<file path="src/rtl/bram_table_arbiter_pkg.sv">
// Shared types and helpers for BRAM table arbitration front ends.
package bram_arb_pkg;

  // Largest channel count any arbiter instance may be built with.
  localparam int BRAM_ARB_MAX_CH = 16;

  // Width of a channel id, sized to address BRAM_ARB_MAX_CH channels.
  localparam int BRAM_ARB_CH_ID_W = $clog2(BRAM_ARB_MAX_CH);

  // One entry of the in-flight read tag pipeline.
  typedef struct packed {
    logic                        valid;
    logic [BRAM_ARB_CH_ID_W-1:0] ch_id;
  } bram_tag_t;

  // Channel index that lies idx positions after ptr in a ring of n
  // channels. ptr < n and idx <= n, so one subtraction wraps it.
  function automatic logic [BRAM_ARB_CH_ID_W-1:0] rr_next(
    input logic [BRAM_ARB_CH_ID_W-1:0] ptr,
    input logic [BRAM_ARB_CH_ID_W:0]   idx,
    input logic [BRAM_ARB_CH_ID_W:0]   n
  );
    int sum;
    sum = int'(ptr) + int'(idx);
    if (sum >= int'(n)) begin
      sum = sum - int'(n);
    end
    return BRAM_ARB_CH_ID_W'(sum);
  endfunction

endpackage : bram_arb_pkg

</file>
<file path="src/rtl/pcie_consts.sv">
// PCIe datapath constants shared by the table front ends.
package pcie_consts;

  // Index width of the shared BRAM lookup tables.
  localparam int BRAM_TABLE_IDX_WIDTH = 8;

endpackage : pcie_consts

</file>
<file path="src/rtl/bram_table_arbiter_if.sv">
// Bus interfaces for the shared BRAM table: the requester side of the
// arbiter and the single-port BRAM binding itself.

interface bram_arb_req_if #(
  parameter int NUM_CH     = 4,
  parameter int ADDR_WIDTH = 8,
  parameter int DATA_WIDTH = 32
);
  logic [NUM_CH-1:0][ADDR_WIDTH-1:0] req_addr;
  logic [NUM_CH-1:0][DATA_WIDTH-1:0] req_wr_data;
  logic [NUM_CH-1:0]                 req_rd_en;
  logic [NUM_CH-1:0]                 req_wr_en;
  logic [NUM_CH-1:0]                 req_gnt;
  logic [NUM_CH-1:0]                 rsp_valid;
  logic [DATA_WIDTH-1:0]             rsp_data;

  // Requesters drive commands and observe grants and responses.
  modport master (
    output req_addr, req_wr_data, req_rd_en, req_wr_en,
    input  req_gnt, rsp_valid, rsp_data
  );

  // The arbiter consumes commands and produces grants and responses.
  modport slave (
    input  req_addr, req_wr_data, req_rd_en, req_wr_en,
    output req_gnt, rsp_valid, rsp_data
  );
endinterface : bram_arb_req_if

interface bram_interface_io #(
  parameter int ADDR_WIDTH = 8,
  parameter int DATA_WIDTH = 32
);
  logic [ADDR_WIDTH-1:0] addr;
  logic [DATA_WIDTH-1:0] wr_data;
  logic                  rd_en;
  logic                  wr_en;
  logic [DATA_WIDTH-1:0] rd_data;

  // The table user issues commands and receives read data.
  modport user (
    output addr, wr_data, rd_en, wr_en,
    input  rd_data
  );

  // The table owner (the BRAM) executes commands and returns read data.
  modport owner (
    input  addr, wr_data, rd_en, wr_en,
    output rd_data
  );
endinterface : bram_interface_io

</file>
<file path="src/rtl/bram_table_arbiter_rr_arbiter.sv">
// Round-robin arbiter with a registered rotating priority pointer.
// Reusable by any shared-table front end that needs one grant per cycle.
module rr_arbiter
  import bram_arb_pkg::*;
#(
  parameter  int NUM_CH = 4,
  localparam int PTR_W  = (NUM_CH > 1) ? $clog2(NUM_CH) : 1
) (
  input  logic              clk,
  input  logic              rst,
  input  logic [NUM_CH-1:0] req,
  output logic [NUM_CH-1:0] gnt,
  output logic [PTR_W-1:0]  gnt_idx
);

  logic [PTR_W-1:0] r_ptr;
  logic [PTR_W-1:0] w_cand;
  logic             w_found;

  // Walk the ring starting at the pointer and grant the first active channel.
  always_comb begin
    w_found = 1'b0;
    w_cand  = '0;
    gnt     = '0;
    gnt_idx = '0;
    for (int off = 0; off < NUM_CH; off++) begin
      w_cand = PTR_W'(rr_next(BRAM_ARB_CH_ID_W'(r_ptr),
                              (BRAM_ARB_CH_ID_W+1)'(off),
                              (BRAM_ARB_CH_ID_W+1)'(NUM_CH)));
      if (!w_found && req[w_cand]) begin
        w_found      = 1'b1;
        gnt_idx      = w_cand;
        gnt[w_cand]  = 1'b1;
      end
    end
  end

  // Move priority to the channel just after the winner; hold when idle.
  always_ff @(posedge clk or posedge rst) begin
    if (rst) begin
      r_ptr <= '0;
    end else if (w_found) begin
      r_ptr <= PTR_W'(rr_next(BRAM_ARB_CH_ID_W'(gnt_idx),
                              (BRAM_ARB_CH_ID_W+1)'(1),
                              (BRAM_ARB_CH_ID_W+1)'(NUM_CH)));
    end
  end

endmodule : rr_arbiter

</file>
<file path="src/rtl/bram_table_arbiter.sv">
// N-channel front end sharing one BRAM table port among pipeline stages.
// Round-robin grants one command per cycle; a latency-matched tag pipeline
// routes each read response back to the channel that issued it.
// Optional macro BRAM_ARB_OUT_REG_EN registers the BRAM command, adding
// one cycle of read latency while keeping the grant same-cycle.
module bram_table_arbiter
  import bram_arb_pkg::*;
#(
  parameter int NUM_CH     = 4,
  parameter int ADDR_WIDTH = pcie_consts::BRAM_TABLE_IDX_WIDTH,
  parameter int DATA_WIDTH = 32,
  parameter int RD_LATENCY = 2
) (
  input  logic             clk,
  input  logic             rst,
  bram_arb_req_if.slave    req_if,
  bram_interface_io.user   bram
);

  localparam int PTR_W = (NUM_CH > 1) ? $clog2(NUM_CH) : 1;
`ifdef BRAM_ARB_OUT_REG_EN
  localparam int TAG_DEPTH = RD_LATENCY + 1;
`else
  localparam int TAG_DEPTH = RD_LATENCY;
`endif

  logic [NUM_CH-1:0]     w_active;
  logic [NUM_CH-1:0]     w_gnt;
  logic [PTR_W-1:0]      w_gntIdx;
  logic                  w_any;
  logic [ADDR_WIDTH-1:0] w_selAddr;
  logic [DATA_WIDTH-1:0] w_selWrData;
  logic                  w_selRd;
  logic                  w_selWr;
  logic [ADDR_WIDTH-1:0] r_cmdAddr;
  logic [DATA_WIDTH-1:0] r_cmdWrData;
  bram_tag_t             w_pushTag;
  bram_tag_t             w_head;
  bram_tag_t             r_tagPipe [TAG_DEPTH];
  logic [NUM_CH-1:0]     w_rspValid;

  assign w_active = req_if.req_rd_en | req_if.req_wr_en;

  rr_arbiter #(
    .NUM_CH (NUM_CH)
  ) u_rrArbiter (
    .clk     (clk),
    .rst     (rst),
    .req     (w_active),
    .gnt     (w_gnt),
    .gnt_idx (w_gntIdx)
  );

  assign req_if.req_gnt = w_gnt;
  assign w_any          = |w_gnt;

  // The winning channel's command fields; enables are forced low when idle.
  always_comb begin
    w_selAddr   = req_if.req_addr[w_gntIdx];
    w_selWrData = req_if.req_wr_data[w_gntIdx];
    w_selRd     = w_any & req_if.req_rd_en[w_gntIdx];
    w_selWr     = w_any & req_if.req_wr_en[w_gntIdx];
  end

`ifdef BRAM_ARB_OUT_REG_EN
  logic r_cmdRd;
  logic r_cmdWr;

  // Register the whole command so far tables see a flop-to-flop path.
  always_ff @(posedge clk or posedge rst) begin
    if (rst) begin
      r_cmdAddr   <= '0;
      r_cmdWrData <= '0;
      r_cmdRd     <= 1'b0;
      r_cmdWr     <= 1'b0;
    end else begin
      r_cmdRd <= w_selRd;
      r_cmdWr <= w_selWr;
      if (w_any) begin
        r_cmdAddr   <= w_selAddr;
        r_cmdWrData <= w_selWrData;
      end
    end
  end

  assign bram.addr    = r_cmdAddr;
  assign bram.wr_data = r_cmdWrData;
  assign bram.rd_en   = r_cmdRd;
  assign bram.wr_en   = r_cmdWr;
`else
  // Remember the last issued address and data so idle cycles hold them.
  always_ff @(posedge clk or posedge rst) begin
    if (rst) begin
      r_cmdAddr   <= '0;
      r_cmdWrData <= '0;
    end else if (w_any) begin
      r_cmdAddr   <= w_selAddr;
      r_cmdWrData <= w_selWrData;
    end
  end

  assign bram.addr    = w_any ? w_selAddr   : r_cmdAddr;
  assign bram.wr_data = w_any ? w_selWrData : r_cmdWrData;
  assign bram.rd_en   = w_selRd;
  assign bram.wr_en   = w_selWr;
`endif

  // Tag for this cycle: valid only when a read was actually accepted.
  always_comb begin
    w_pushTag.valid = w_selRd;
    w_pushTag.ch_id = BRAM_ARB_CH_ID_W'(w_gntIdx);
  end

  // Shift tags so each one reaches the head exactly when its data returns.
  always_ff @(posedge clk or posedge rst) begin
    if (rst) begin
      for (int i = 0; i < TAG_DEPTH; i++) begin
        r_tagPipe[i] <= '0;
      end
    end else begin
      r_tagPipe[0] <= w_pushTag;
      for (int i = 1; i < TAG_DEPTH; i++) begin
        r_tagPipe[i] <= r_tagPipe[i-1];
      end
    end
  end

  assign w_head = r_tagPipe[TAG_DEPTH-1];

  // Decode the head tag into a one-hot response strobe.
  always_comb begin
    w_rspValid = '0;
    for (int i = 0; i < NUM_CH; i++) begin
      w_rspValid[i] = w_head.valid && (w_head.ch_id == BRAM_ARB_CH_ID_W'(i));
    end
  end

  assign req_if.rsp_valid = w_rspValid;
  assign req_if.rsp_data  = bram.rd_data;

endmodule : bram_table_arbiter

</file>
<file path="src/flat_wrapper.sv">
// flat-port wrapper written by rule: the top's interface ports become plain ports
module bram_table_arbiter_flat import bram_arb_pkg::*;
#(
  parameter int NUM_CH     = 4,
  parameter int ADDR_WIDTH = pcie_consts::BRAM_TABLE_IDX_WIDTH,
  parameter int DATA_WIDTH = 32,
  parameter int RD_LATENCY = 2
)
  (clk, rst, req_if_req_addr, req_if_req_wr_data, req_if_req_rd_en, req_if_req_wr_en, req_if_req_gnt, req_if_rsp_valid, req_if_rsp_data, bram_addr, bram_wr_data, bram_rd_en, bram_wr_en, bram_rd_data);
  bram_arb_req_if #(.NUM_CH(NUM_CH), .ADDR_WIDTH(ADDR_WIDTH), .DATA_WIDTH(DATA_WIDTH)) req_if_i ();
  bram_interface_io #(.ADDR_WIDTH(ADDR_WIDTH), .DATA_WIDTH(DATA_WIDTH)) bram_i ();
  input  logic clk;
  input  logic rst;
  input wire logic [$bits(req_if_i.req_addr)-1:0] req_if_req_addr;
  input wire logic [$bits(req_if_i.req_wr_data)-1:0] req_if_req_wr_data;
  input wire logic [$bits(req_if_i.req_rd_en)-1:0] req_if_req_rd_en;
  input wire logic [$bits(req_if_i.req_wr_en)-1:0] req_if_req_wr_en;
  output wire logic [$bits(req_if_i.req_gnt)-1:0] req_if_req_gnt;
  output wire logic [$bits(req_if_i.rsp_valid)-1:0] req_if_rsp_valid;
  output wire logic [$bits(req_if_i.rsp_data)-1:0] req_if_rsp_data;
  output wire logic [$bits(bram_i.addr)-1:0] bram_addr;
  output wire logic [$bits(bram_i.wr_data)-1:0] bram_wr_data;
  output wire logic [$bits(bram_i.rd_en)-1:0] bram_rd_en;
  output wire logic [$bits(bram_i.wr_en)-1:0] bram_wr_en;
  input wire logic [$bits(bram_i.rd_data)-1:0] bram_rd_data;
  assign req_if_i.req_addr = req_if_req_addr;
  assign req_if_i.req_wr_data = req_if_req_wr_data;
  assign req_if_i.req_rd_en = req_if_req_rd_en;
  assign req_if_i.req_wr_en = req_if_req_wr_en;
  assign req_if_req_gnt = req_if_i.req_gnt;
  assign req_if_rsp_valid = req_if_i.rsp_valid;
  assign req_if_rsp_data = req_if_i.rsp_data;
  assign bram_addr = bram_i.addr;
  assign bram_wr_data = bram_i.wr_data;
  assign bram_rd_en = bram_i.rd_en;
  assign bram_wr_en = bram_i.wr_en;
  assign bram_i.rd_data = bram_rd_data;
  bram_table_arbiter #(.NUM_CH(NUM_CH), .ADDR_WIDTH(ADDR_WIDTH), .DATA_WIDTH(DATA_WIDTH), .RD_LATENCY(RD_LATENCY)) u_core (.clk(clk), .rst(rst), .req_if(req_if_i), .bram(bram_i));
endmodule
</file>
<file path="config.mk">
export PLATFORM = asap7
export DESIGN_NAME = bram_table_arbiter_flat
export DESIGN_NICKNAME = d
export VERILOG_FILES = /design/src/rtl/bram_table_arbiter_pkg.sv /design/src/rtl/pcie_consts.sv /design/src/rtl/bram_table_arbiter_if.sv /design/src/rtl/bram_table_arbiter_rr_arbiter.sv /design/src/rtl/bram_table_arbiter.sv /design/src/flat_wrapper.sv
export SDC_FILE = /design/constraint.sdc
export NUM_CORES = 1
export LEC_CHECK = 0
export BUFFER_PORTS_ARGS = -buffer_cell BUFx2_ASAP7_75t_R
export CAP_MARGIN = 10
export CELL_PAD_IN_SITES_DETAIL_PLACEMENT = 1
export CELL_PAD_IN_SITES_GLOBAL_PLACEMENT = 2
export CORE_MARGIN = 0.5
export CORE_UTILIZATION = 28
export CORNER = TC
export CTS_BUF_LIST = BUFx4_ASAP7_75t_R BUFx8_ASAP7_75t_R BUFx16f_ASAP7_75t_R
export DETAILED_ROUTE_END_ITERATION = 8
export GPL_TIMING_DRIVEN = 0
export PLACE_DENSITY = 0.89
export SYNTH_ARGS = -nofsm -noshare
export SYNTH_HDL_FRONTEND = slang
export SYNTH_SLANG_ARGS = --single-unit
</file>
<file path="constraint.sdc">
# times in ps, capacitances in fF
create_clock -name clk -period 1000 [get_ports clk]
set_input_delay 200 -clock clk [delete_from_list [all_inputs] [get_ports clk]]
set_output_delay 200 -clock clk [all_outputs]
set_load 5 [all_outputs]
</file>
==> impl_metrics.tcl, run 1 <==
set metrics [dict create \
    path_depth 9 \
    cts_hold_buf 0 \
    die_area_um2 240 \
    worst_pin_slew_ps 126 \
    synth_seq_area_share_pct 30.9 \
    gr-total-overflow 0 \
    finalCriticalPeriod_ps 695 \
    fp.coreArea_um2 206 \
    detail-route-antenna-nets 0 \
    critical_path_class "input pin to output pin" \
    hold_path_end "u_core.r_tagPipe[1]" \
    cp_slowest_cell "NAND2x1" \
    final_cells 843 \
    yosys_most_used_dff "DFFASRHQNx1" \
    rsz0062_at_grt "no" \
    drive_gt1_share_pct 68.0 \
    start_util_pct 28.5 \
    syn-cell-area_um2 58.9 \
    std_cell_rows 53 \
    r2r_start "u_core.u_rrArbiter.r_ptr[1]" \
    endpoint_kind "output pin" \
    first_pass_iters 4 \
    period_share_pct 69.5 \
    crit_top_cell "BUFx2" \
    max_freq_ghz 1.44 \
    grt_pass1_wl_um 3070 \
    setup_viol 0 \
    htree_levels 2 \
    crit_chain "BUFx2 > NOR2x1 > NAND2x1 > OAI21x1 > BUFx3 > BUFx2 > AO221x1 > OA211x2 > BUFx2" \
    yosysUniqueCellTypes 30 \
    hpwl_um 1700 \
    dp.cells 836 \
    worstPathBufferInverterCount 4 \
    holdCritStartpoint "u_core.r_tagPipe[6]" \
    postLayoutCoreUtil_pct 40.4 \
    crit_path_max_incr_delay_ps 50 \
    drt-total-wl_um 2030 \
    cts.sinks 48 \
    grt_pass1_vias 5903 \
    nets 939 \
    viasPerCell 6.85 \
    synth_top_area_share_pct 30.9 \
    area_growth_pct 41.5 \
    cts_made_buffers 5 \
    io_pins 284 \
    outcome "finished clean" \
    cts_tree "built" \
    antennaDiodeCount 0 \
    hold_path.class "register to register" \
    drt_iter0_drc 129 \
    drv_cap 0 \
    clkTransAtPathRegs_ps 27 \
    min_path_cells 1 \
    ys_async_sr_fraction_pct 100 \
    cts_resized 0 \
    r2r-end "u_core.r_cmdWrData[17]" \
    crit_required_ps 800 \
    fill_cells 1369 \
    cts_root_buf "BUFx4" \
    rrSetupSlack_ps 671 \
    r2r_cells 7 \
    drc 0 \
    slew_headroom_pct 60.6 \
    arrival_ps 495 \
    cts_setup_buffers 0 \
    clock_skew_ps 2.38 \
    io_buffers 251 \
    die_w_um 15.5 \
    vias 5773 \
    ys_ff_latch 48 \
    ys_top_cells_by_area "DFFASRHQNx1 31%, OA211x2 16%, BUFx2 8.3%" \
    grt_max_degree 26 \
    gp_congestion 0.559 \
    worstPathMaxFanout 10 \
    die_y_um 15.5 \
    routedWlPerCell_um 2.41 \
    gr-usage-all-layers_pct 10.1 \
    synth_top_area_cell "DFFASRHQNx1" \
    irDropWorstVdd_v 0.00128 \
    path_delay_family "buffers and inverters" \
    clock_latency_ps 59 \
    layout_setup_ws_ps 305 \
    tns_ps 0 \
    leakage_nw 60.0 \
    syn_area_per_cell_um2 0.137 \
    place_ws_ps 306 \
    hold_violations 0 \
    syn_inst 431 \
    power_density_nw_per_um2 6780 \
    ys_warn_count 1 \
    start_kind "input pin" \
    cts_buffer_depth 2 \
    slew_viol_final 0 \
]
-- registers in the layout, summed over array words and instances, names as in the netlist --
register and cells:
u_core.u_rrArbiter.r_ptr 2, u_core.r_tagPipe 6, u_core.r_cmdAddr 8, u_core.r_cmdWrData 32
-- cell families (layout without fill, tap and decap cells) --
family,after synthesis,after routing,share of synthesized area [%]
AOI/OAI and AO/OA,181,181,40.6
and+or+nand+nor,110,110,17.0
buffers and inverters,91,350,11.4
DFF,48,48,30.9
other,1,48,0.0743
-- worst max path at each step --
stage,endpoint,slack [ps],startpoint
3_3_place_gp,bram_wr_data[28],306,req_if_req_rd_en[1]
2_1_floorplan,bram_wr_data[16],380,req_if_req_rd_en[2]
4_1_cts,bram_wr_data[28],304,req_if_req_rd_en[1]
5_1_grt,bram_wr_data[28],293,req_if_req_rd_en[1]
6_report,bram_wr_data[28],305,req_if_req_rd_en[1]
3_5_place_dp,bram_wr_data[28],306,req_if_req_rd_en[1]
-- power breakdown --
| group | switching, mW | internal (mW) |
|---|---|---|
| sequential | 0.0142 | 0.104 |
| clock | 0.0187 | 0.0112 |
| combinational | 0.234 | 0.182 |
| total | 0.267 | 0.297 |
-- routing by layer --
| layer | GRT usage [%] | up-vias | wire, um |
|---|---|---|---|
| M1 | - | 2132 | - |
| M2 | 22.5 | 3030 | 766 |
| M3 | 19.1 | 466 | 897 |
| M4 | 4.08 | 145 | 240 |
| M5 | 4.20 | 0 | 127 |
| M6 | 0 | 0 | 0 |
| M7 | 0 | - | 0 |
-- cells in the final DEF, fill, tap and decap left out, types with 2 or more instances in the layout --
cell type    count
NOR2x1           3
AO21x1          27
AND3x1           3
AND2x2          49
DFFASRHQNx1     48
OAI21x1          2
INVx1           10
OR3x1            2
BUFx4            6
BUFx3            7
AOI221x1         2
AO221x1         24
AO211x2         19
BUFx2          318
BUFx6f           4
NAND2x1         43
INVx2            3
OA31x2           2
OR2x2            4
AO22x1          20
OA211x2         83
TIEHIx1         48
-- synthesized netlist by cell type (7+ instances only) --
library cell	instances
AND2x2	49
AO211x2	19
OA211x2	83
BUFx3	7
DFFASRHQNx1	48
BUFx2	67
AO21x1	27
INVx1	11
AO221x1	24
AO22x1	20
NAND2x1	43
-- final cells by class --
type | instances | area (um2) | share of cell area, %
tap | 106 | 3.09 | 3.71
buffer | 78 | 6.08 | 7.30
timing repair buffer | 252 | 18.6 | 22.3
inverter | 13 | 0.642 | 0.770
sequential | 48 | 18.2 | 21.8
multi-input combinational | 291 | 33.9 | 40.7
clock buffer | 6 | 0.612 | 0.735
tie | 48 | 2.10 | 2.52
clock inverter | 1 | 0.0583 | 0.0700
-- per-stage QoR --
| stage | hold WS [ps] | cell area [um2] | power [mW] |
|---|---|---|---|
| 6_report | 43.9 | 83.3 | 0.565 |
| 5_1_grt | 45.9 | 83.3 | 0.585 |
| 4_1_cts | 44.9 | 83.3 | 0.568 |
| 3_5_place_dp | 48.1 | 82.7 | 0.538 |
| 3_3_place_gp | 47.2 | 82.3 | 0.534 |
| 2_1_floorplan | 46.6 | 60.9 | 0.433 |
Note: power is estimated with default switching activity, not from simulation.
==> run 2, diff against run 1 <==
--- a/config.mk
+++ b/config.mk
@@ -10,12 +10,12 @@
 export CELL_PAD_IN_SITES_DETAIL_PLACEMENT = 1
 export CELL_PAD_IN_SITES_GLOBAL_PLACEMENT = 2
 export CORE_MARGIN = 0.5
-export CORE_UTILIZATION = 28
+export CORE_UTILIZATION = 26
 export CORNER = TC
 export CTS_BUF_LIST = BUFx4_ASAP7_75t_R BUFx8_ASAP7_75t_R BUFx16f_ASAP7_75t_R
 export DETAILED_ROUTE_END_ITERATION = 8
 export GPL_TIMING_DRIVEN = 0
-export PLACE_DENSITY = 0.89
+export PLACE_DENSITY = 0.84
 export SYNTH_ARGS = -nofsm -noshare
 export SYNTH_HDL_FRONTEND = slang
 export SYNTH_SLANG_ARGS = --single-unit
==> constraint.sdc (replaced) <==
# times in ps, capacitances in fF
create_clock -name clk -period 640 [get_ports clk]
set_input_delay 128 -clock clk [delete_from_list [all_inputs] [get_ports clk]]
set_output_delay 128 -clock clk [all_outputs]
set_load 5 [all_outputs]
==> impl_metrics.tcl, run 2 (synthesized netlist as in run 1, its figures left out) <==
set metrics [dict create \
    outcome "finished clean" \
    largestRegisters "u_core.r_cmdWrData (32), u_core.r_cmdAddr (8), u_core.r_tagPipe (6)" \
    dr_wl_m4_um 227 \
    die_y_um 16.0 \
    drc 0 \
    start_kind "input pin" \
    gr-total-overflow 0 \
    drt_iter0_drc 155 \
    crit_start "req_if_req_rd_en[1]" \
    grt_pass1_wl_um 3120 \
    io_pins 284 \
    dr_wl_m3_um 936 \
    grt_max_degree 27 \
    drv_cap 0 \
    worstPathMaxFanout 10 \
    slew_viol_final 0 \
    multi_input_area_um2 33.9 \
    cts_root_buf "BUFx4" \
    area_growth_pct 42.1 \
    die_w_um 16.0 \
    critical_path_class "input pin to output pin" \
    setup_viol 0 \
    gr-usage-all-layers_pct 9.64 \
    viasPerCell 6.89 \
    power_density_nw_per_um2 10600 \
    finalCriticalPeriod_ps 557 \
    crit_required_ps 512 \
    htree_levels 2 \
    cts_made_buffers 5 \
    antennaDiodeCount 0 \
    cts_hold_buf 0 \
    crit_path_max_incr_delay_ps 54 \
    routedWlPerCell_um 2.46 \
    fp.coreArea_um2 222 \
    cts_setup_buffers 0 \
    drive_gt1_share_pct 68.0 \
    crit_top_cell "BUFx2" \
    largest_reg_flops 32 \
    irDropWorstVdd_v 0.00240 \
    leakage_nw 60.3 \
    wl_m2_um 813 \
    cts.sinks 48 \
    arrival_ps 429 \
    crit_chain "BUFx2 > NOR2x1 > NAND2x1 > OAI21x1 > BUFx3 > BUFx2 > AO221x1 > OA211x2 > BUFx2" \
    gp_congestion 0.571 \
    start_util_pct 26.5 \
    max_freq_ghz 1.79 \
    clkTransAtPathRegs_ps 28 \
    io_buffers 251 \
    top_register "u_core.r_cmdWrData" \
    final_common_cell "BUFx2" \
    detail-route-antenna-nets 0 \
    period_share_pct 87.1 \
    drt-total-wl_um 2090 \
    die_area_um2 258 \
    r2r_start "u_core.u_rrArbiter.r_ptr[1]" \
    path_delay_family "buffers and inverters" \
    cp_slowest_cell "NAND2x1" \
    vias 5841 \
    tns_ps 0 \
    clock_latency_ps 60 \
    slew_headroom_pct 63.5 \
    hold_path.class "register to register" \
    hpwl_um 1740 \
    worstPathBufferInverterCount 4 \
    std_cell_rows 55 \
    p_total_mw 0.889 \
    seq_area_um2 18.2 \
    holdCritStartpoint "u_core.r_tagPipe[6]" \
    fill_cells 1434 \
    worst_pin_slew_ps 117 \
    cts_resized 0 \
    cts_tree "built" \
    clock_skew_ps 2.88 \
    hold_violations 0 \
    nets 939 \
    rsz0062_at_grt "no" \
    final_cell_mix "318 x BUFx2, 83 x OA211x2, 49 x AND2x2" \
    endpoint_kind "output pin" \
    grt_pass1_vias 5952 \
    maxUsedRoutingLayer "M5" \
    first_pass_iters 4 \
    cts_buffer_depth 2 \
]
-- run 2: worst paths after layout --
path	to	slack, ps	depth (start not counted)
setup / recovery	bram_wr_data[29]	83	9
hold / removal	u_core.r_tagPipe[1]	46	1
setup reg to reg	u_core.r_cmdWrData[30]	300	7
hold reg to reg	u_core.r_tagPipe[1]	46	1
max in group asynchronous	u_core.r_cmdWrData[20]	476	3
min in group asynchronous	u_core.r_cmdAddr[3]	86	2
-- run 2: worst reg2reg max path: cells and delay by family (launching register included) --
kind,cells,stage delay (ps)
AOI/OAI and AO/OA,4,141
buffers and inverters,3,112
DFF,1,72
-- run 2: cell type report --
cell class	instances	area share, %
clock inverter	2	0.209
buffer	78	7.27
inverter	13	0.767
multi-input combinational	291	40.6
tie	48	2.51
tap	110	3.84
sequential	48	21.8
timing repair buffer	252	22.3
clock buffer	6	0.819
-- run 2: power breakdown --
part / total, mW / internal, mW / leakage, nW / switching, mW
registers: 0.185 / 0.163 / 8.67 / 0.0224
logic: 0.652 / 0.284 / 50.6 / 0.367
clock network: 0.0525 / 0.0211 / 1.04 / 0.0314
-- run 2: per-layer routing --
metal	up-vias	global-route usage [%]
M6	0	0
M1	2133	-
M7	-	0
M4	140	4.12
M3	477	18.1
M5	0	3.28
M2	3091	21.8
-- run 2: per-stage QoR --
stage               hold WS (ps)  cell area [um2]  utilization [%]  cells  setup WS, ps
floorplan                   46.6             60.9                -    478           164
global placement            47.1             82.4             37.1    839          87.1
detailed placement          47.5             82.8             37.3    840          83.1
CTS                         46.2             83.6             37.7    848          82.4
global route                48.2             83.6             37.7    848          70.6
finish                      46.3             83.6             37.7    848          82.8
==> run 3, diff against run 2 <==
--- a/config.mk
+++ b/config.mk
@@ -15,7 +15,7 @@
 export CTS_BUF_LIST = BUFx4_ASAP7_75t_R BUFx8_ASAP7_75t_R BUFx16f_ASAP7_75t_R
 export DETAILED_ROUTE_END_ITERATION = 8
 export GPL_TIMING_DRIVEN = 0
-export PLACE_DENSITY = 0.84
+export PLACE_DENSITY = 0.81
 export SYNTH_ARGS = -nofsm -noshare
 export SYNTH_HDL_FRONTEND = slang
 export SYNTH_SLANG_ARGS = --single-unit
==> impl_metrics.tcl, run 3 (synthesized netlist as in run 1, its figures left out) <==
set metrics [dict create \
    hold_path.class "register to register" \
    r2r-end "u_core.r_tagPipe[9]" \
    cts_hold_buf 0 \
    fin_area_um2 83.7 \
    worstPathBufferInverterCount 4 \
    rrSetupSlack_ps 303 \
    period_share_pct 86.3 \
    worstPathMaxFanout 10 \
    routedWlPerCell_um 2.42 \
    p_switching_mw 0.417 \
    drt-total-wl_um 2060 \
    place_ws_ps 86.6 \
    area_growth_pct 42.2 \
    gr-usage-all-layers_pct 9.59 \
    crit_end "bram_wr_data[24]" \
    crit_chain "BUFx2 > NOR2x1 > NAND2x1 > OAI21x1 > BUFx3 > BUFx2 > AO221x1 > OA211x2 > BUFx2" \
    holdWs_ps 46.0 \
    crit_start "req_if_req_rd_en[1]" \
    cts.sinks 48 \
    drt_iter0_drc 142 \
    start_util_pct 26.5 \
    path_delay_family "buffers and inverters" \
    cts_setup_buffers 0 \
    largest_reg_flops 32 \
    final_cell_mix "318 x BUFx2, 83 x OA211x2, 49 x AND2x2" \
    crit_path_max_incr_delay_ps 51 \
    drv_cap 0 \
    grt_max_degree 28 \
    max_freq_ghz 1.81 \
    rsz0062_at_grt "no" \
    gp_congestion 0.564 \
    worst_pin_slew_ps 113 \
    gr-total-overflow 0 \
    setup_viol 0 \
    r2r_start "u_core.u_rrArbiter.r_ptr[1]" \
    clock_latency_ps 59 \
    cts_resized 0 \
    clkTransAtPathRegs_ps 26 \
    largestRegisters "u_core.r_cmdWrData (32), u_core.r_cmdAddr (8), u_core.r_tagPipe (6)" \
    clock_skew_ps 2.74 \
    cts_tree "built" \
    dp.cells 840 \
    nets 939 \
    viasPerCell 6.80 \
    crit_top_cell "BUFx2" \
    path_depth 9 \
    critical_path_class "input pin to output pin" \
    htree_levels 2 \
    netSwitchingFraction_pct 46.8 \
    slew_viol_final 0 \
    leakage_nw 60.4 \
    die_w_um 16.0 \
    cp_slowest_cell "NAND2x1" \
    final_common_cell "BUFx2" \
    antennaDiodeCount 0 \
    place_area_um2 82.8 \
    grt_pass1_wl_um 3120 \
    drc 0 \
    start_kind "input pin" \
    endpoint_kind "output pin" \
    fp.coreArea_um2 222 \
    power_density_nw_per_um2 10600 \
    cts_root_buf "BUFx4" \
    finalCriticalPeriod_ps 552 \
    crit_required_ps 512 \
    outcome "finished clean" \
    r2r_cells 7 \
    cts_made_buffers 5 \
    tns_ps 0 \
    drive_gt1_share_pct 68.0 \
    layout_setup_ws_ps 87.9 \
    die_area_um2 258 \
    grt_pass1_vias 5931 \
    hpwl_um 1720 \
    holdCritStartpoint "u_core.r_tagPipe[9]" \
    vias 5763 \
    p_int_mw 0.473 \
    combPwrFrac_pct 73.1 \
    power_frac_seq_pct 20.8 \
    die_y_um 16.0 \
    irDropWorstVdd_v 0.00227 \
    io_buffers 251 \
    slew_headroom_pct 64.6 \
    first_pass_iters 4 \
    arrival_ps 424 \
    cts_buffer_depth 2 \
    power_frac_clock_pct 6.1 \
    detail-route-antenna-nets 0 \
    io_pins 284 \
    top_register "u_core.r_cmdWrData" \
    hold_violations 0 \
    final_cells 848 \
    std_cell_rows 55 \
]
-- run 3: cell type report --
type	count	area, um2
Buffer	78	6.08
Tie cell	48	2.10
Sequential cell	48	18.2
Timing Repair Buffer	252	18.6
Clock inverter	1	0.0729
Fill cell	1423	138
Clock buffer	7	0.860
Tap cell	110	3.21
Multi-Input combinational cell	291	33.9
Inverter	13	0.642
-- run 3: stage by stage --
step / total power [mW] / util (%)
2_1_floorplan: 0.677 / -
3_3_place_gp: 0.836 / 37.1
3_5_place_dp: 0.842 / 37.3
4_1_cts: 0.896 / 37.7
5_1_grt: 0.922 / 37.7
6_report: 0.889 / 37.7
-- run 3: worst min-delay path by stage --
stage | to | cells past startpoint
6_report | u_core.r_tagPipe[4] | 1
4_1_cts | u_core.r_tagPipe[4] | 1
2_1_floorplan | u_core.r_tagPipe[0] | 1
5_1_grt | u_core.r_tagPipe[4] | 1
3_3_place_gp | u_core.r_tagPipe[4] | 1
3_5_place_dp | u_core.r_tagPipe[4] | 1
-- run 3: worst register-to-register path, delay by kind of cell (launching register included) --
family | cells | stage delay, ps
AOI/OAI and AO/OA | 4 | 140
DFF | 1 | 69
buffers and inverters | 3 | 112
-- run 3: power by group through the flow --
stage / clock network (mW) / registers (mW) / logic [mW]
final: 0.0540 / 0.185 / 0.650
after global placement: 0 / 0.188 / 0.648
after global routing: 0.0586 / 0.188 / 0.676
after CTS: 0.0558 / 0.186 / 0.654
after floorplan: 0 / 0.186 / 0.491
after detailed placement: 0 / 0.189 / 0.653
-- run 3: per-layer routing --
metal	part of all wire (%)	global-route usage, %	routed length, um
M7	0	0	0
M6	0	0	0
M2	39	21.1	795
M3	44	17.9	904
M4	12	4.54	240
M5	5.6	3.56	115
